Note: the PDK is modified. The flow below ran on ASAP7 with modified .lib files, in which the cells' delays, pin capacitances and power were randomly rescaled. The results are therefore not those of the original ASAP7. The other PDK files (.lef, .gds, wire RC) are unchanged.

$ cat config.mk
export PLATFORM = asap7
export DESIGN_NAME = prefix_or_pipe
export DESIGN_NICKNAME = d
export VERILOG_FILES = /design/src/rtl/prefix_or_pkg.sv /design/src/rtl/por_pipe_reg.sv /design/src/rtl/prefix_or_pipe.sv
export SDC_FILE = /design/constraint.sdc
export NUM_CORES = 1
export LEC_CHECK = 0
export BC_NLDM_LIB_FILES = /design/modified/asap7sc7p5t_AO_RVT_FF_nldm_211120.lib /design/modified/asap7sc7p5t_INVBUF_RVT_FF_nldm_220122.lib /design/modified/asap7sc7p5t_OA_RVT_FF_nldm_211120.lib /design/modified/asap7sc7p5t_SIMPLE_RVT_FF_nldm_211120.lib /design/modified/asap7sc7p5t_SEQ_RVT_FF_nldm_220123.lib
export BUFFER_PORTS_ARGS = -buffer_cell BUFx4_ASAP7_75t_R
export CORE_UTILIZATION = 26
export CORNER = BC
export DETAILED_ROUTE_END_ITERATION = 6
export GPL_TIMING_DRIVEN = 0
export PLACE_DENSITY = 0.46
export RECOVER_POWER = 25
export SLEW_MARGIN = 20
export SYNTH_ARGS = -nofsm -noshare
export SYNTH_HDL_FRONTEND = slang
export SYNTH_SLANG_ARGS = --single-unit
$ cat constraint.sdc
# times in ps, capacitances in fF
create_clock -name clk -period 290 [get_ports clk]
set_input_delay 72.5 -clock clk [delete_from_list [all_inputs] [get_ports clk]]
set_output_delay 72.5 -clock clk [all_outputs]
set_load 5 [all_outputs]
$ cat src/rtl/prefix_or_pkg.sv
// Shared helpers for the pipelined prefix-OR unit.
//   clog2          : ceiling log2, used for level count and index width
//   level_of_stage : Kogge-Stone level after which pipeline stage s registers
//   WIDTH_DEF      : default vector width of the unit
package prefix_or_pkg;

    localparam int WIDTH_DEF = 4;

    function automatic int clog2(input int n);
        int r;
        r = 0;
        while ((1 << r) < n) r++;
        return r;
    endfunction

    // Levels are spread as evenly as possible: stage s ends after
    // ceil((s+1)*L/STAGES) levels, so the last stage always ends at level L.
    function automatic int level_of_stage(input int s, input int l, input int stages);
        return ((s + 1) * l + stages - 1) / stages;
    endfunction

endpackage

$ cat src/rtl/por_pipe_reg.sv
// One valid/ready register slice of the prefix-OR pipeline.
//   clk, rst            : clock, synchronous active-high reset
//   up_valid/up_ready   : upstream handshake, up_data is the offered beat
//   dn_valid/dn_ready   : downstream handshake, dn_data is the held beat
// The slice accepts whenever it is empty or its beat leaves this cycle,
// so bubbles collapse and a full pipe can pass a beat through every cycle.
module por_pipe_reg #(
    parameter int DATA_W = 8
) (
    input  logic              clk,
    input  logic              rst,
    input  logic              up_valid,
    output logic              up_ready,
    input  logic [DATA_W-1:0] up_data,
    output logic              dn_valid,
    input  logic              dn_ready,
    output logic [DATA_W-1:0] dn_data
);

    logic              vld_p0;
    logic [DATA_W-1:0] data_p0;

    assign up_ready = ~vld_p0 | dn_ready;

    // --- register boundary ---
    always_ff @(posedge clk) begin
        if (rst) begin
            vld_p0  <= 1'b0;
            data_p0 <= '0;
        end else if (up_ready) begin
            vld_p0 <= up_valid;
            // Data only moves on a real transfer, so an idle input never disturbs it.
            if (up_valid) data_p0 <= up_data;
        end
    end

    assign dn_valid = vld_p0;
    assign dn_data  = data_p0;

endmodule

$ cat src/rtl/prefix_or_pipe.sv
// Pipelined prefix-OR: out_vec[i] = |in_vec[i:0], with valid/ready on both sides.
//   clk, rst              : clock, synchronous active-high reset
//   in_valid/in_ready     : input handshake, in_vec is the offered vector
//   out_valid/out_ready   : output handshake
//   out_vec               : prefix OR of the accepted vector
//   out_any               : any bit set (top bit of out_vec)
//   out_idx               : lowest set bit index of the accepted vector, 0 if none
//   sticky, clr           : sticky "a beat with out_any left the unit", cleared by clr
// Kogge-Stone levels are distributed over STAGES register slices; the final
// slice drives all out_* signals directly.
module prefix_or_pipe
    import prefix_or_pkg::*;
#(
    parameter int WIDTH  = WIDTH_DEF,
    parameter int STAGES = 2
) (
    input  logic                      clk,
    input  logic                      rst,
    input  logic                      in_valid,
    output logic                      in_ready,
    input  logic [WIDTH-1:0]          in_vec,
    output logic                      out_valid,
    input  logic                      out_ready,
    output logic [WIDTH-1:0]          out_vec,
    output logic                      out_any,
    output logic [clog2(WIDTH)-1:0]   out_idx,
    output logic                      sticky,
    input  logic                      clr
);

    localparam int L    = clog2(WIDTH);
    localparam int IDXW = L;
    localparam int DW   = WIDTH + IDXW;

    function automatic logic [IDXW-1:0] lowest_set(input logic [WIDTH-1:0] v);
        logic [IDXW-1:0] r;
        r = '0;
        for (int i = WIDTH - 1; i >= 0; i--) begin
            if (v[i]) r = IDXW'(i);
        end
        return r;
    endfunction

    logic [DW-1:0] d_p   [STAGES];
    logic [DW-1:0] q_p   [STAGES];
    logic          vld_p [STAGES];
    logic          rdy   [STAGES+1];

    assign rdy[STAGES] = out_ready;
    assign in_ready    = rdy[0];

    for (genvar s = 0; s < STAGES; s++) begin : g_stage
        localparam int LO = (s == 0) ? 0 : level_of_stage(s - 1, L, STAGES);
        localparam int HI = level_of_stage(s, L, STAGES);

        logic [WIDTH-1:0] lvl [HI-LO+1];
        logic [IDXW-1:0]  idx;
        logic             up_valid;

        // --- stage boundary: input of stage s ---
        if (s == 0) begin : g_head
            // The index is taken from the raw vector once and then rides along.
            assign lvl[0]   = in_vec;
            assign idx      = lowest_set(in_vec);
            assign up_valid = in_valid;
        end else begin : g_body
            assign lvl[0]   = q_p[s-1][WIDTH-1:0];
            assign idx      = q_p[s-1][DW-1:WIDTH];
            assign up_valid = vld_p[s-1];
        end

        // Level k: p[i] |= p[i-2^k]; the shift supplies zeros for i < 2^k.
        for (genvar k = LO; k < HI; k++) begin : g_lvl
            assign lvl[k-LO+1] = lvl[k-LO] | (lvl[k-LO] << (2 ** k));
        end

        assign d_p[s] = {idx, lvl[HI-LO]};

        // --- stage boundary: register of stage s ---
        por_pipe_reg #(.DATA_W(DW)) u_reg (
            .clk      (clk),
            .rst      (rst),
            .up_valid (up_valid),
            .up_ready (rdy[s]),
            .up_data  (d_p[s]),
            .dn_valid (vld_p[s]),
            .dn_ready (rdy[s+1]),
            .dn_data  (q_p[s])
        );
    end

    // --- stage boundary: output of last register ---
    assign out_valid = vld_p[STAGES-1];
    assign out_vec   = q_p[STAGES-1][WIDTH-1:0];
    assign out_any   = q_p[STAGES-1][WIDTH-1];
    assign out_idx   = q_p[STAGES-1][DW-1:WIDTH];

    // A set event in the same cycle as clr wins, so no event is lost.
    always_ff @(posedge clk) begin
        if (rst) sticky <= 1'b0;
        else     sticky <= (sticky & ~clr) | (out_valid & out_ready & out_any);
    end

endmodule

$ cat asap7_excerpts/config.mk
# From asap7/config.mk (excerpt)
# The design's config.mk overrides what is set with ?=.
export DONT_USE_CELLS          = *x1p*_ASAP7* *xp*_ASAP7*
export DONT_USE_CELLS          += SDF* ICG*
export IO_PLACER_H             ?= M4
export IO_PLACER_V             ?= M5
export PLACE_DENSITY ?= 0.60
export MIN_ROUTING_LAYER       ?= M2
export MIN_CLK_ROUTING_LAYER   ?= M4
export MAX_ROUTING_LAYER       ?= M7
$ cat asap7_excerpts/tech.lef
# From asap7/lef/asap7_tech_1x_201209.lef (excerpt)
LAYER M2
  TYPE ROUTING ;
  DIRECTION HORIZONTAL ;
  WIDTH 0.018 ;
  PITCH 0.045 0.036 ;
END M2
LAYER M3
  TYPE ROUTING ;
  DIRECTION VERTICAL ;
  PITCH 0.036 ;
  WIDTH 0.018 ;
END M3
LAYER M4
  TYPE ROUTING ;
  DIRECTION HORIZONTAL ;
  PITCH 0.048 ;
  WIDTH 0.024 ;
END M4
LAYER M5
  TYPE ROUTING ;
  DIRECTION VERTICAL ;
  PITCH 0.048 ;
  WIDTH 0.024 ;
END M5
LAYER M6
  TYPE ROUTING ;
  DIRECTION HORIZONTAL ;
  PITCH 0.064 ;
  WIDTH 0.032 ;
END M6
LAYER M7
  TYPE ROUTING ;
  DIRECTION VERTICAL ;
  PITCH 0.064 ;
  WIDTH 0.032 ;
  TYPE ROUTING ;
  DIRECTION VERTICAL ;
END M7
# From asap7/lef/asap7sc7p5t_28_R_1x_220121a.lef (excerpt)
SITE asap7sc7p5t
  CLASS CORE ;
  SIZE 0.054 BY 0.270 ;
END asap7sc7p5t
$ cat asap7_excerpts/setRC.tcl
# From asap7/setRC.tcl (excerpt)
# Resistance in kohm and capacitance in fF, per um of wire. Final timing uses extracted values instead.
set_layer_rc -layer M2 -resistance 4.62311E-02 -capacitance 1.84542E-01
set_layer_rc -layer M3 -resistance 3.63251E-02 -capacitance 1.53955E-01
set_layer_rc -layer M4 -resistance 2.03083E-02 -capacitance 1.89434E-01
set_layer_rc -layer M5 -resistance 1.93005E-02 -capacitance 1.71593E-01
set_layer_rc -layer M6 -resistance 1.18619E-02 -capacitance 1.76146E-01
set_layer_rc -layer M7 -resistance 1.25311E-02 -capacitance 1.47030E-01
set_wire_rc -signal -resistance 3.23151E-02 -capacitance 1.73323E-01
set_wire_rc -clock -resistance 5.13971E-02 -capacitance 1.44549E-01
$ cat asap7_excerpts/modified/cells.lib
/* modified .lib (not the original values) */
/* Excerpt of the modified library that the flow read. It holds, for a selection of cell families,
   the type with the most total area after synthesis (run 1). Some cells of the worst setup path
   after layout (run 1) are included. Delay tables are given for some arcs of that path, cut to the
   rows and columns near its slews and loads. The other tables are samples, cut to their first index
   points. All files have the units and conditions of the first. Everything else is left out. */
/* /design/modified/asap7sc7p5t_AO_RVT_FF_nldm_211120.lib (modified) */
library (asap7sc7p5t_AO_RVT_FF_nldm_211120) {
  delay_model : table_lookup;
  capacitive_load_unit (1,ff);
  leakage_power_unit : "1pW";
  time_unit : "1ps";
  voltage_unit : "1V";
  nom_voltage : 0.77;
  lu_table_template (delay_template_7x7_x1) {
    variable_1 : input_net_transition;
    variable_2 : total_output_net_capacitance;
  }
  cell (AO31x2_ASAP7_75t_R) {
    area : 0.23328;
    leakage_power () {
      value : 144.568;
    }
    pin (Y) {
      direction : output;
      function : "(A1 * A2 * A3) + (B)";
      timing () {
        related_pin : "A1";
        timing_sense : positive_unate;
        timing_type : combinational;
        cell_rise (delay_template_7x7_x1) {
          index_1 ("5, 10, 20");
          index_2 ("1.44, 2.88");
          values ( \
            "24.1223, 28.1302", \
            "26.3154, 30.3241", \
            "30.2112, 34.2233" \
          );
        }
      }
    }
    pin (A1) {
      direction : input;
      capacitance : 1.06348;
    }
    pin (A2) {
      direction : input;
      capacitance : 0.995596;
    }
    pin (A3) {
      direction : input;
      capacitance : 0.986936;
    }
    pin (B) {
      direction : input;
      capacitance : 0.856535;
    }
  }
}
/* /design/modified/asap7sc7p5t_INVBUF_RVT_FF_nldm_220122.lib (modified) */
library (asap7sc7p5t_INVBUF_RVT_FF_nldm_211120) {
  lu_table_template (delay_template_7x7_x1) {
    variable_1 : input_net_transition;
    variable_2 : total_output_net_capacitance;
  }
  power_lut_template (power_template_7x7_x1) {
    variable_1 : input_transition_time;
    variable_2 : total_output_net_capacitance;
  }
  cell (BUFx6f_ASAP7_75t_R) {
    area : 0.1458;
    leakage_power () {
      value : 125.246;
    }
    pin (Y) {
      direction : output;
      function : "A";
      timing () {
        related_pin : "A";
        timing_sense : positive_unate;
        timing_type : combinational;
        cell_fall (delay_template_7x7_x1) {
          index_1 ("5, 10, 20, 40");
          index_2 ("2.88, 5.76");
          values ( \
            "19.8256, 22.5981", \
            "22.7207, 25.473", \
            "27.949, 30.744", \
            "35.453, 38.403" \
          );
        }
      }
    }
    pin (A) {
      direction : input;
      capacitance : 1.13319;
    }
  }
  cell (INVx1_ASAP7_75t_R) {
    area : 0.04374;
    leakage_power () {
      value : 30.3331;
    }
    pin (Y) {
      direction : output;
      function : "!A";
      timing () {
        related_pin : "A";
        timing_sense : negative_unate;
        timing_type : combinational;
        cell_rise (delay_template_7x7_x1) {
          index_1 ("5, 10, 20");
          index_2 ("0.72, 1.44, 2.88");
          values ( \
            "8.85466, 12.2215, 18.8144", \
            "11.3745, 15.0885, 21.6517", \
            "14.9405, 19.8739, 27.6478" \
          );
        }
      }
      internal_power () {
        related_pin : "A";
        rise_power (power_template_7x7_x1) {
          index_1 ("5, 10");
          index_2 ("0.72, 1.44, 2.88");
          values ( \
            "0.213876, 0.220273, 0.225521", \
            "0.205926, 0.209776, 0.213672" \
          );
        }
      }
    }
    pin (A) {
      direction : input;
      capacitance : 0.615344;
    }
  }
}
/* /design/modified/asap7sc7p5t_OA_RVT_FF_nldm_211120.lib (modified) */
library (asap7sc7p5t_OA_RVT_FF_nldm_211120) {
  lu_table_template (delay_template_7x7_x1) {
    variable_1 : input_net_transition;
    variable_2 : total_output_net_capacitance;
  }
  power_lut_template (power_template_7x7_x1) {
    variable_1 : input_transition_time;
    variable_2 : total_output_net_capacitance;
  }
  cell (OA211x2_ASAP7_75t_R) {
    area : 0.11664;
    leakage_power () {
      value : 79.1064;
    }
    pin (Y) {
      direction : output;
      function : "(A1 * B * C) + (A2 * B * C)";
      timing () {
        related_pin : "A1";
        timing_sense : positive_unate;
        timing_type : combinational;
        cell_rise (delay_template_7x7_x1) {
          index_1 ("5, 10, 20");
          index_2 ("1.44, 2.88, 5.76");
          values ( \
            "20.9077, 24.023, 29.1682", \
            "22.441, 25.4529, 30.6229", \
            "25.3931, 28.4781, 33.6286" \
          );
        }
      }
      internal_power () {
        related_pin : "C";
        when : "(!A1 * A2 * B)";
        rise_power (power_template_7x7_x1) {
          index_1 ("5, 10, 20");
          index_2 ("1.44, 2.88, 5.76");
          values ( \
            "0.372481, 0.382219, 0.397206", \
            "0.369027, 0.378435, 0.393552", \
            "0.36474, 0.372688, 0.377323" \
          );
        }
      }
    }
    pin (A1) {
      direction : input;
      capacitance : 0.487049;
    }
    pin (A2) {
      direction : input;
      capacitance : 0.513377;
    }
    pin (B) {
      direction : input;
      capacitance : 0.393315;
    }
    pin (C) {
      direction : input;
      capacitance : 0.402535;
    }
  }
}
/* /design/modified/asap7sc7p5t_SIMPLE_RVT_FF_nldm_211120.lib (modified) */
library (asap7sc7p5t_SIMPLE_RVT_FF_nldm_250407) {
  lu_table_template (delay_template_7x7) {
    variable_1 : input_net_transition;
    variable_2 : total_output_net_capacitance;
  }
  cell (AND2x2_ASAP7_75t_R) {
    area : 0.08748;
    cell_leakage_power : 83.1644;
    leakage_power () {
      value : 83.1644;
    }
    pin (Y) {
      direction : output;
      function : "(A * B)";
      timing () {
        related_pin : "A";
        timing_sense : positive_unate;
        timing_type : combinational;
        cell_rise (delay_template_7x7) {
          index_1 ("5, 10");
          index_2 ("1.44, 2.88");
          values ( \
            "14.8064, 17.3417", \
            "15.7947, 18.3276" \
          );
        }
      }
    }
    pin (A) {
      direction : input;
      capacitance : 0.599459;
    }
    pin (B) {
      direction : input;
      capacitance : 0.611632;
    }
  }
  cell (NAND2x1_ASAP7_75t_R) {
    area : 0.08748;
    cell_leakage_power : 51.8462;
    leakage_power () {
      value : 51.8462;
    }
    pin (Y) {
      direction : output;
      function : "(!A) + (!B)";
      timing () {
        related_pin : "A";
        timing_sense : negative_unate;
        timing_type : combinational;
        cell_rise (delay_template_7x7) {
          index_1 ("5, 10");
          index_2 ("0.72, 1.44");
          values ( \
            "8.37534, 10.5378", \
            "10.1455, 12.3209" \
          );
        }
      }
    }
    pin (A) {
      direction : input;
      capacitance : 1.06819;
    }
    pin (B) {
      direction : input;
      capacitance : 1.06974;
    }
  }
  cell (NOR2x1_ASAP7_75t_R) {
    area : 0.08748;
    cell_leakage_power : 48.1665;
    leakage_power () {
      value : 48.1665;
    }
    pin (Y) {
      direction : output;
      function : "(!A * !B)";
      timing () {
        related_pin : "A";
        timing_sense : negative_unate;
        timing_type : combinational;
        cell_rise (delay_template_7x7) {
          index_1 ("5, 10");
          index_2 ("0.72, 1.44");
          values ( \
            "8.3746, 10.7062", \
            "9.87886, 12.2849" \
          );
        }
      }
    }
    pin (A) {
      direction : input;
      capacitance : 0.947813;
    }
    pin (B) {
      direction : input;
      capacitance : 0.960645;
    }
  }
  cell (OR3x1_ASAP7_75t_R) {
    area : 0.08748;
    cell_leakage_power : 34.9472;
    leakage_power () {
      value : 34.9472;
    }
    pin (Y) {
      direction : output;
      function : "(A) + (B) + (C)";
      timing () {
        related_pin : "A";
        timing_sense : positive_unate;
        timing_type : combinational;
        cell_fall (delay_template_7x7) {
          index_1 ("5, 10");
          index_2 ("1.44, 2.88");
          values ( \
            "21.1804, 25.5611", \
            "22.439, 26.8264" \
          );
        }
      }
    }
    pin (A) {
      direction : input;
      capacitance : 0.732138;
    }
    pin (B) {
      direction : input;
      capacitance : 0.686769;
    }
    pin (C) {
      direction : input;
      capacitance : 0.72382;
    }
  }
}
/* /design/modified/asap7sc7p5t_SEQ_RVT_FF_nldm_220123.lib (modified) */
library (asap7sc7p5t_SEQ_RVT_FF_nldm_220123) {
  lu_table_template (delay_template_7x7) {
    variable_1 : input_net_transition;
    variable_2 : total_output_net_capacitance;
  }
  power_lut_template (passive_power_template_7x1) {
    variable_1 : input_transition_time;
  }
  cell (DFFHQNx1_ASAP7_75t_R) {
    area : 0.2916;
    leakage_power () {
      value : 79.8699;
    }
    pin (QN) {
      direction : output;
      function : "IQN";
      timing () {
        related_pin : "CLK";
        timing_sense : non_unate;
        timing_type : rising_edge;
        cell_fall (delay_template_7x7) {
          index_1 ("20, 40");
          index_2 ("0.72, 1.44");
          values ( \
            "61.6191, 67.6559", \
            "68.2645, 74.2828" \
          );
        }
      }
    }
    pin (CLK) {
      direction : input;
      capacitance : 0.51679;
      internal_power () {
        when : "(!D * !QN)";
        fall_power (passive_power_template_7x1) {
          index_1 ("5, 10");
          values ( \
            "1.10951, 1.10055" \
          );
        }
      }
    }
    pin (D) {
      direction : input;
      capacitance : 0.615136;
    }
    ff (IQN,IQNN) {
      clocked_on : "CLK";
      next_state : "!D";
    }
  }
}
(results with the modified .lib)
Use of the excerpt's cells after synthesis (run 1)
{"cell": "DFFHQNx1", "count": 15, "area_um2": 4.374}
{"cell": "OA211x2", "count": 9, "area_um2": 1.050}
{"cell": "INVx1", "count": 20, "area_um2": 0.875}
{"cell": "NOR2x1", "count": 7, "area_um2": 0.612}
{"cell": "OR3x1", "count": 5, "area_um2": 0.437}
{"cell": "BUFx6f", "count": 2, "area_um2": 0.292}
{"cell": "AO31x2", "count": 1, "area_um2": 0.233}
{"cell": "NAND2x1", "count": 2, "area_um2": 0.175}
{"cell": "AND2x2", "count": 1, "area_um2": 0.087}
{"cell": "other types (8)", "count": 15, "area_um2": 1.662}
{"cell": "all cells", "count": 77, "area_um2": 9.798}

Worst setup path after layout (run 1), arc by arc
Extracted parasitics: loads include the wires, and delays are computed at the effective capacitance, not at the whole load.
{"block": "layout_path_start", "kind": "reg2out", "launch_clk_at_ps": 56.2}
{"cell": "DFFHQNx1", "arc": "CLK to QN", "edge_in_out": "rise to fall", "input_wire_delay_ps": 0.0, "input_slew_ps": 35.8, "load_fF": 1.14, "arc_delay_ps": 70.4, "t_out_ps": 126.6}
{"cell": "BUFx6f", "arc": "A to Y", "edge_in_out": "fall to fall", "input_wire_delay_ps": 0.0, "input_slew_ps": 26.0, "load_fF": 1.32, "arc_delay_ps": 28.6, "t_out_ps": 155.3}
{"cell": "OR3x1", "arc": "A to Y", "edge_in_out": "fall to fall", "input_wire_delay_ps": 0.1, "input_slew_ps": 8.8, "load_fF": 2.24, "arc_delay_ps": 24.5, "t_out_ps": 179.9}
{"cell": "BUFx6f", "arc": "A to Y", "edge_in_out": "fall to fall", "input_wire_delay_ps": 0.1, "input_slew_ps": 17.7, "load_fF": 5.10, "arc_delay_ps": 28.7, "t_out_ps": 208.7}
{"block": "layout_path_end", "arrival_time_ps": 209.2, "t_required_ps": 217.5, "slack_ps": 8.3}

(results with the modified .lib)
==> results of run 1 <==
logic make-up after synthesis:
| logic type | Yosys count |
|---|---|
| compound gates | 20 |
| buf+inv | 24 |
| flops | 15 |
| simple gates | 18 |
sequential cells by signal (all words and copies together) (netlist names):
register,flops
g_stage.u_reg.dn_valid,2
sticky,1
g_stage.u_reg.dn_data,12
layer usage:
metal  vias up  global-route usage, %
M6           0                      0
M5           0                  2.404
M1         295                      -
M4          11                  1.176
M2         323                  7.238
M3          27                  5.276
M7           -                      0
cells in the final DEF (no fill, tap or decap), drive strengths merged, types with 2 or more instances in the layout:
cell type  instances
DFFHQN            15
OR3                5
NOR2               7
OA21               6
NAND2              2
INV               21
BUF               26
OR4                2
OA211              9
cell type report:
cell class / instances / area (um^2) / share of cell area (%)
flip-flops and latches: 15 / 4.374 / 32.72
multi-input cells: 38 / 4.112 / 30.75
inverters: 20 / 0.8894 / 6.652
clock inverters: 1 / 0.07290 / 0.5453
plain buffers: 3 / 0.3645 / 2.726
clock buffers: 3 / 0.2187 / 1.636
well taps: 44 / 1.283 / 9.596
repair buffers: 20 / 2.056 / 15.38
final timing paths:
path	start	endpoint	slack, ps	cells after the start
max reg2reg	g_stage[0].u_reg.dn_valid	g_stage[0].u_reg.dn_data[2]	38	6
min reg2reg	g_stage[0].u_reg.dn_data[4]	g_stage[0].u_reg.dn_data[4]	77	2
max	g_stage[0].u_reg.dn_valid	in_ready	8	3
min	rst	g_stage[0].u_reg.dn_valid	33	2
synthesized netlist by cell type (all sizes together), types with 2 or more instances:
library cell	number	area share, %
NOR2	7	6.3
OR3	5	4.5
BUF	4	4.5
INV	20	8.9
OA21	6	6.3
OA211	9	11
DFFHQN	15	45
OR4	2	2.1
NAND2	2	1.8
worst max-delay path, cell delays in order (launching register included):
cell and delay [ps]:
DFFHQNx1 70, BUFx6f 29, OR3x1 24, BUFx6f 29
repair_timing:
action / CTS / global route
hold endpoints to repair: 0 / 0
endpoints found under the setup margin: 2 / 3
setup buffers: 1 / 1
resized for setup: 2 / 2
where the power goes:
part	switching (uW)	internal, uW
clock network	26.8	22.5
registers	2.14	127
logic	17.3	27.6
total	46.3	177
stage by stage:
step | cell area [um^2] | utilization (%) | hold WS [ps] | setup slack [ps]
floorplan | 9.798 | - | 63.46 | 71.17
global placement | 12.92 | 35.64 | 74.71 | 47.22
detailed placement | 12.92 | 35.64 | 74.80 | 46.84
CTS | 13.33 | 36.77 | 32.70 | 2.812
global route | 13.37 | 36.89 | 32.84 | 1.464
finish | 13.37 | 36.89 | 33.25 | 8.279
==> parameters.txt, run 1 <==
Parameter                              Value

Clock network
  Cts bufs inserted    3
  Clock Sink Count    15
  Clk slew on worst S/H paths    36 ps
  Longest Clk Path Bufs    2
  Clock tree from TritonCTS    built
  Post-CTS Hold Buffers    0
  Clock tree root buffer cell    BUFx2
  Number of H-tree levels    1
  Clock insertion delay at the later pin of the skew report    56 ps

Pwr
  Power density normalized to cell area    16680 nW/um^2
  Power, Total    223.0 uW
  Leakage dissipation    0.004725 uW
  Worst voltage drop across the vdd grid    2889 uV

Timing
  Slew at the pin closest to its max-slew limit    55.81 ps
  Final Max Slew Viols    0
  Minimum period implied by the final worst setup slack    281.7 ps
  Max Clock Freq    3.550 GHz
  Worst Clk Skew    3.898 ps
  RSZ-0062 raised after global routing    false
  Max-slew headroom at the worst pin    82.56%
  Period utilisation layout    97.15%
  Final-layout setup total negative slack    0 ps
  Total setup violations reported at the end of the flow    0
  Hold Vio Cnt, Final    0

Floorplan
  Die W    8.138 um
  Die Footprint    66.23 um^2
  Vertical die dimension    8.138 um
  Number of top-level pins    19
  Core box area    36.25 um^2
  Initial cell density of the core    27.03%
  Row Count    22

Yosys
  Asr flop ratio synth    0%
  Fraction of synthesized cell area in xor and xnor cells    0%
  Dominant combinational cell family by area after synthesis    compound AO/OA/AOI/OAI gates
  Post-synthesis adder-cell area fraction    0%
  Avg Inst Size Synth    0.1272 um^2
  Post-synthesis instance area    9.798 um^2
  Simple logic cell fraction of the synthesized area    17.11%
  Net Count, Synth    86
  Cell count after synthesis    77
  Fraction of the mapped netlist area in compound gates    24.85%
  Synthesis Warnings    1
  Predominant post-synthesis flop cell    DFFHQNx1
  Yosys cell types    17
  Sequential-to-total area share from yosys stat    44.64%
  Post-synthesis sequential element count    15

Critical path
  Category of the most critical setup path    reg -> out
  Kind of start point of the critical path    flop
  Largest driver fanout on the critical path    2
  Arrival @ worst endpoint    209 ps
  Endpoint required time on the critical path    218 ps
  Kind of end point of the critical path    primary output

Detailed routing
  M3 wire length    67 um
  Detailed-routing wirelength on M2    74 um
  Routed wire length per instance    1.139 um
  Wirelength, routed    164 um
  Count of TritonRoute iterations in the first routing pass    2
  Count of antenna-violating nets left after detailed routing    0
  Highest routed metal layer    M5
  Routed vias    656
  Number of design rule violations left after detail routing    0
  Initial DRC count    10
  Vias per std cell    4.556
  Wire length on M4    11 um

Global route
  Global-route wire length before repair    268 um
  Largest net degree at the start of global routing    11
  Number of global-route vias before repair    647
  Global route overflow    0
  Overall global routing resource usage    3.228%

Place
  Dpl hpwl    134.1 um
  Last weighted congestion value of the routability-driven placer    0.4568
  Cell total after placement    139
  # port buffers    18

Layout
  Layout Nets    110
  Filler Cell Count    182
  Share of post-route cells with drive strength above 1    46.00%
  N_diodes    0
  Layout area overhead    36.46%
  Fin cells    144

Status
  Outcome    complete, no violations

Flow run
  Number of max-capacitance violations reported    0

Worst hold path
  Min-delay worst type    in -> reg
No activity file was read; power rests on OpenSTA's default activity.
==> run 2, diff against run 1 <==
--- a/config.mk
+++ b/config.mk
@@ -13,6 +13,7 @@
 export GPL_TIMING_DRIVEN = 0
 export PLACE_DENSITY = 0.46
 export RECOVER_POWER = 25
+export REMOVE_ABC_BUFFERS = 1
 export SLEW_MARGIN = 20
 export SYNTH_ARGS = -nofsm -noshare
 export SYNTH_HDL_FRONTEND = slang
(results with the modified .lib)
==> run 2 against run 1 <==
Sequential power about the same. Clock power is 11% higher. Highest routed layer unchanged. Fmax rose by 0.43%. Count of clock-buffer cells in the layout up 1. Design area down 2.4%. First-iteration DRC count is 110% higher.
==> parameters.txt, run 2 (synthesis results as in run 1) <==
Parameter                              Value

Status
  Outcome    complete, no violations (unchanged)

Critical path
  Arrival @ worst endpoint    208 ps (was 209 ps)
  Worst r2r path cells    4 (was 6)
  Kind of end point of the critical path    primary output (unchanged)
  Kind of start point of the critical path    flop (unchanged)
  Largest driver fanout on the critical path    4 (was 2)
  Worst-case register-to-register setup slack    62 ps (was 38 ps)
  Endpoint required time on the critical path    218 ps (about the same)
  Category of the most critical setup path    reg -> out (unchanged)

Layout
  Share of post-route cells with drive strength above 1    44.90% (was 46.00%)
  Most used cells in the layout excluding fill and tap cells    20 x INVx1, 19 x BUFx4, 14 x DFFHQNx1 (was 19 x INVx1, 16 x BUFx4, 15 x DFFHQNx1)
  N_diodes    0 (unchanged)
  Post-Layout Inst Area    13.05 um^2 (was 13.37 um^2)
  Layout Nets    108 (was 110)
  Max reg flops    12 (unchanged)
  Layout area overhead    33.18% (was 36.46%)
  Most common library cell in the layout ignoring fill and taps    INVx1 (unchanged)

Floorplan
  Row Count    22 (unchanged)
  Number of top-level pins    19 (unchanged)
  Initial cell density of the core    27.03% (unchanged)
  Die W    8.138 um (unchanged)
  Die Footprint    66.23 um^2 (unchanged)
  Core box area    36.25 um^2 (unchanged)
  Vertical die dimension    8.138 um (unchanged)

Clock network
  Number of H-tree levels    1 (unchanged)
  Longest Clk Path Bufs    2 (unchanged)
  Clock Sink Count    15 (unchanged)
  Clock tree from TritonCTS    built (unchanged)
  Clk slew on worst S/H paths    32 ps (was 36 ps)
  Cts bufs inserted    3 (unchanged)
  Clock tree root buffer cell    BUFx2 (unchanged)
  Clock insertion delay at the later pin of the skew report    54 ps (was 56 ps)

Detailed routing
  Wirelength, routed    161 um (was 164 um)
  Initial DRC count    21 (was 10)
  Count of TritonRoute iterations in the first routing pass    2 (unchanged)
  Routed vias    661 (was 656)
  Routed wire length per instance    1.134 um (was 1.139 um)
  Count of antenna-violating nets left after detailed routing    0 (unchanged)
  Vias per std cell    4.655 (was 4.556)
  Number of design rule violations left after detail routing    0 (unchanged)

Timing
  RSZ-0062 raised after global routing    false (unchanged)
  Final-layout setup total negative slack    0 ps (unchanged)
  Max Clock Freq    3.565 GHz (was 3.550 GHz)
  Worst Clk Skew    2.786 ps (was 3.898 ps)
  Total setup violations reported at the end of the flow    0 (unchanged)
  Max-slew headroom at the worst pin    72.07% (was 82.56%)
  Minimum period implied by the final worst setup slack    280.5 ps (was 281.7 ps)
  Period utilisation layout    96.73% (was 97.15%)
  Slew at the pin closest to its max-slew limit    89.39 ps (was 55.81 ps)
  Least setup slack across all paths after layout    9.495 ps (was 8.279 ps)
  Hold Vio Cnt, Final    0 (unchanged)
  Final Max Slew Viols    0 (unchanged)

Pwr
  Leakage dissipation    0.004539 uW (was 0.004725 uW)
  Worst voltage drop across the vdd grid    3530 uV (was 2889 uV)
  Power, Total    226.2 uW (was 223.0 uW)
  Power density normalized to cell area    17340 nW/um^2 (was 16680 nW/um^2)

Global route
  Global routing's busiest layer    M2 (unchanged)
  Global-route wire length before repair    281 um (was 268 um)
  M2 track demand over resource in global routing    7.418% (was 7.238%)
  Global route overflow    0 (unchanged)
  GR M3 Demand/Resource    5.564% (was 5.276%)
  Grt M4 use    1.115% (was 1.176%)
  Number of global-route vias before repair    641 (was 647)
  Overall global routing resource usage    3.295% (was 3.228%)
  Largest net degree at the start of global routing    14 (was 11)

Place
  Placed cell areas    12.48 um^2 (was 12.92 um^2)
  Dpl hpwl    124 um (was 134.1 um)
  # port buffers    18 (unchanged)
  Last weighted congestion value of the routability-driven placer    0.4568 (unchanged)
  Setup Slack @ Placement    43.55 ps (was 46.84 ps)

Worst hold path
  Min-delay worst type    in -> reg (unchanged)
  Number of cells on the worst hold path    2 (unchanged)

Flow run
  Number of max-capacitance violations reported    0 (unchanged)
==> run 2: cell type report <==
| cell class | instances | area [um^2] |
|---|---|---|
| fillers | 204 | 23.20 |
| multi-input cells | 38 | 4.112 |
| clock buffers | 4 | 0.3208 |
| flip-flops and latches | 15 | 4.389 |
| repair buffers | 21 | 2.070 |
| inverters | 20 | 0.8748 |
| well taps | 44 | 1.283 |
==> run 2: path summary, 6_finish.rpt <==
path / from / to
min: rst / g_stage[0].u_reg.dn_valid
max: g_stage[1].u_reg.dn_valid / in_ready
max reg2reg: g_stage[0].u_reg.dn_valid / g_stage[0].u_reg.dn_data[5]
min reg2reg: g_stage[0].u_reg.dn_data[4] / g_stage[0].u_reg.dn_data[4]
==> run 2: repair_timing <==
action | 4_1_cts | 5_1_grt
resized for setup | 1 | 0
setup buffers | 1 | 2
endpoints found under the setup margin | 1 | 2
hold buffers | 0 | 0
==> run 2: worst max-delay path, cell delays in order, from the launching register on <==
cell and delay, ps:
DFFHQNx1 82, OR3x1 31, BUFx4 41
==> run 2: through the flow <==
stage / utilization (%) / hold WS [ps] / std cells
floorplan: - / 63.46 / 73
global placement: 34.43 / 74.94 / 135
detailed placement: 34.43 / 74.64 / 135
CTS: 35.60 / 34.90 / 140
global route: 36.00 / 34.95 / 142
finish: 36.00 / 36.85 / 142
==> run 2: routing by layer <==
layer | wire [um] | vias up | part of all wire [%]
M2 | 72 | 335 | 45
M5 | 9 | 0 | 5.6
M3 | 68 | 26 | 42
M7 | 0 | - | 0
M1 | - | 291 | -
M6 | 0 | 0 | 0
M4 | 11 | 9 | 6.8
==> run 2: power by group <==
group          total [uW]  internal (uW)  switching [uW]  leakage (uW)
Combinational        42.7           25.6            17.0       0.00313
Sequential            129            127            2.00       0.00131
Clock                54.8           30.8            24.0     0.0000992
==> run 3, diff against run 2 <==
--- a/config.mk
+++ b/config.mk
@@ -7,11 +7,12 @@
 export LEC_CHECK = 0
 export BC_NLDM_LIB_FILES = /design/modified/asap7sc7p5t_AO_RVT_FF_nldm_211120.lib /design/modified/asap7sc7p5t_INVBUF_RVT_FF_nldm_220122.lib /design/modified/asap7sc7p5t_OA_RVT_FF_nldm_211120.lib /design/modified/asap7sc7p5t_SIMPLE_RVT_FF_nldm_211120.lib /design/modified/asap7sc7p5t_SEQ_RVT_FF_nldm_220123.lib
 export BUFFER_PORTS_ARGS = -buffer_cell BUFx4_ASAP7_75t_R
-export CORE_UTILIZATION = 26
+export CORE_UTILIZATION = 30
 export CORNER = BC
+export CTS_BUF_LIST = BUFx4_ASAP7_75t_R BUFx8_ASAP7_75t_R
 export DETAILED_ROUTE_END_ITERATION = 6
 export GPL_TIMING_DRIVEN = 0
-export PLACE_DENSITY = 0.46
+export PLACE_DENSITY = 0.51
 export RECOVER_POWER = 25
 export REMOVE_ABC_BUFFERS = 1
 export SLEW_MARGIN = 20
(results with the modified .lib)
==> run 3 against run 2 <==
First-iteration DRC count is 62% lower. Core utilization is 6.2 points higher. Non-clock buffer count is 1 lower. Hold slack worse by 8.8 ps. Global-route usage is 0.17 points higher. Largest power group unchanged. Highest routed layer unchanged. Total power is 6.6% higher. Cell count is 3.5% lower. Fmax hardly changed. Via count is 0.76% higher. Critical path depth stayed put.
==> parameters.txt, run 3 (synthesis results as in run 1) <==
Parameter                              Value

Status
  Outcome    complete, no violations (unchanged)

Flow run
  Number of max-capacitance violations reported    0 (unchanged)

Critical path
  Arrival @ worst endpoint    208 ps (about the same)
  Endpoint required time on the critical path    218 ps (about the same)
  Category of the most critical setup path    reg -> out (unchanged)
  Largest driver fanout on the critical path    2 (was 4)
  Kind of start point of the critical path    flop (unchanged)
  Kind of end point of the critical path    primary output (unchanged)

Timing
  Slew at the pin closest to its max-slew limit    89.82 ps (was 89.39 ps)
  Total setup violations reported at the end of the flow    0 (unchanged)
  Least setup slack across all paths after layout    9.393 ps (was 9.495 ps)
  RSZ-0062 raised after global routing    false (unchanged)
  Final Max Slew Viols    0 (unchanged)
  Max Clock Freq    3.564 GHz (was 3.565 GHz)
  Worst Clk Skew    1.884 ps (was 2.786 ps)
  Final-layout setup total negative slack    0 ps (unchanged)
  Hold Vio Cnt, Final    0 (unchanged)
  Max-slew headroom at the worst pin    71.93% (was 72.07%)
  Period utilisation layout    96.76% (was 96.73%)
  Minimum period implied by the final worst setup slack    280.6 ps (was 280.5 ps)

Global route
  Global route overflow    0 (unchanged)
  Overall global routing resource usage    3.468% (was 3.295%)
  M2 track demand over resource in global routing    7.926% (was 7.418%)
  Global routing's busiest layer    M2 (unchanged)
  GR M3 Demand/Resource    5.538% (was 5.564%)
  Grt M4 use    1.822% (was 1.115%)
  Number of global-route vias before repair    607 (was 641)
  Largest net degree at the start of global routing    14 (unchanged)
  Global-route wire length before repair    266 um (was 281 um)

Layout
  Layout area overhead    31.99% (was 33.18%)
  Share of the core filled with cells    42.24% (was 36.00%)
  Post-Layout Inst Area    12.93 um^2 (was 13.05 um^2)
  Share of post-route cells with drive strength above 1    44.33% (was 44.90%)
  Most used cells in the layout excluding fill and tap cells    22 x BUFx4, 20 x INVx1, 14 x DFFHQNx1 (was 20 x INVx1, 19 x BUFx4, 14 x DFFHQNx1)
  Layout Nets    107 (was 108)
  Max reg flops    12 (unchanged)
  N_diodes    0 (unchanged)
  Most common library cell in the layout ignoring fill and taps    BUFx4 (was INVx1)

Detailed routing
  Initial DRC count    8 (was 21)
  Routed wire length per instance    1.131 um (was 1.134 um)
  Wirelength, routed    155 um (was 161 um)
  Routed vias    666 (was 661)
  Count of TritonRoute iterations in the first routing pass    2 (unchanged)
  Count of antenna-violating nets left after detailed routing    0 (unchanged)
  Vias per std cell    4.861 (was 4.655)
  Number of design rule violations left after detail routing    0 (unchanged)

Floorplan
  Number of top-level pins    19 (unchanged)
  Initial cell density of the core    32.00% (was 27.03%)
  Die Footprint    59.51 um^2 (was 66.23 um^2)
  Core box area    30.62 um^2 (was 36.25 um^2)
  Vertical die dimension    7.714 um (was 8.138 um)
  Row Count    20 (was 22)
  Die W    7.714 um (was 8.138 um)

Clock network
  Clock tree from TritonCTS    built (unchanged)
  Number of H-tree levels    1 (unchanged)
  Cts bufs inserted    3 (unchanged)
  Clock insertion delay at the later pin of the skew report    65 ps (was 54 ps)
  Clock Sink Count    15 (unchanged)
  Clock tree root buffer cell    BUFx4 (was BUFx2)
  Post-CTS Hold Buffers    0 (unchanged)
  Clk slew on worst S/H paths    23 ps (was 32 ps)
  Longest Clk Path Bufs    2 (unchanged)

Place
  Setup Slack @ Placement    42.25 ps (was 43.55 ps)
  Dpl hpwl    121.9 um (was 124 um)
  Placed cell areas    12.36 um^2 (was 12.48 um^2)
  Last weighted congestion value of the routability-driven placer    0.4577 (was 0.4568)
  # port buffers    18 (unchanged)

Pwr
  Power density normalized to cell area    18650 nW/um^2 (was 17340 nW/um^2)
  Switching power total    43.67 uW (was 42.99 uW)
  Cell internal power dissipation    197.5 uW (was 183.2 uW)
  Logic pwr share    17.5% (was 18.9%)
  Reg power frac    53.3% (was 56.9%)
  Part of the power in the clock network    29.3% (was 24.2%)
  Leakage dissipation    0.004531 uW (was 0.004539 uW)
  Worst voltage drop across the vdd grid    7056 uV (was 3530 uV)
  Switching share of total power    18.11% (was 19.00%)

Worst hold path
  Min-delay worst type    in -> reg (unchanged)
## run 3: what timing repair did
action | in CTS | in global routing
setup endpoints to repair | 2 | 0
gates resized for setup | 1 | 0
setup buffers | 2 | 0
## run 3: power by group through the flow
stage	registers, uW	clock network (uW)	logic, uW
6_report	129	70.6	42.1
5_1_grt	129	73.4	43.8
4_1_cts	129	71.1	42.8
3_5_place_dp	134	0	40.9
3_3_place_gp	134	0	40.8
2_1_floorplan	134	0	25.9
## run 3: final timing paths
check	from	to	slack (ps)	cells past startpoint
hold / removal	rst	g_stage[0].u_reg.dn_valid	28	2
hold reg to reg	g_stage[0].u_reg.dn_data[4]	g_stage[0].u_reg.dn_data[4]	77	2
setup / recovery	g_stage[0].u_reg.dn_valid	in_ready	9	2
setup reg to reg	g_stage[0].u_reg.dn_valid	g_stage[0].u_reg.dn_data[5]	66	4
## run 3: area by class of cell
type | count | area, um^2
multi-input combinational | 38 | 4.112
sequential | 15 | 4.389
timing repair buffer | 20 | 1.983
inverter | 20 | 0.8748
fill | 169 | 17.69
tap | 40 | 1.166
clock buffer | 4 | 0.4082
## run 3: worst max-delay path, stage by stage, from the launching register on
cell,delay [ps]
DFFHQNx2,75
OR3x1,27
BUFx4,41
## run 3: through the flow
stage	hold slack [ps]	power, uW	std cells
after CTS	28.11	242.5	137
after global placement	74.77	174.6	131
after detailed placement	76.23	174.7	131
final	28.01	241.2	137
after global routing	27.36	245.9	137
after floorplan	63.46	159.4	73
## run 3: layer usage
metal  vias to the layer above  routed length [um]
M1                         289                   -
M2                         336                  68
M3                          27                  62
M4                          14                  12
M5                           0                  11
M6                           0                   0
M7                           -                   0
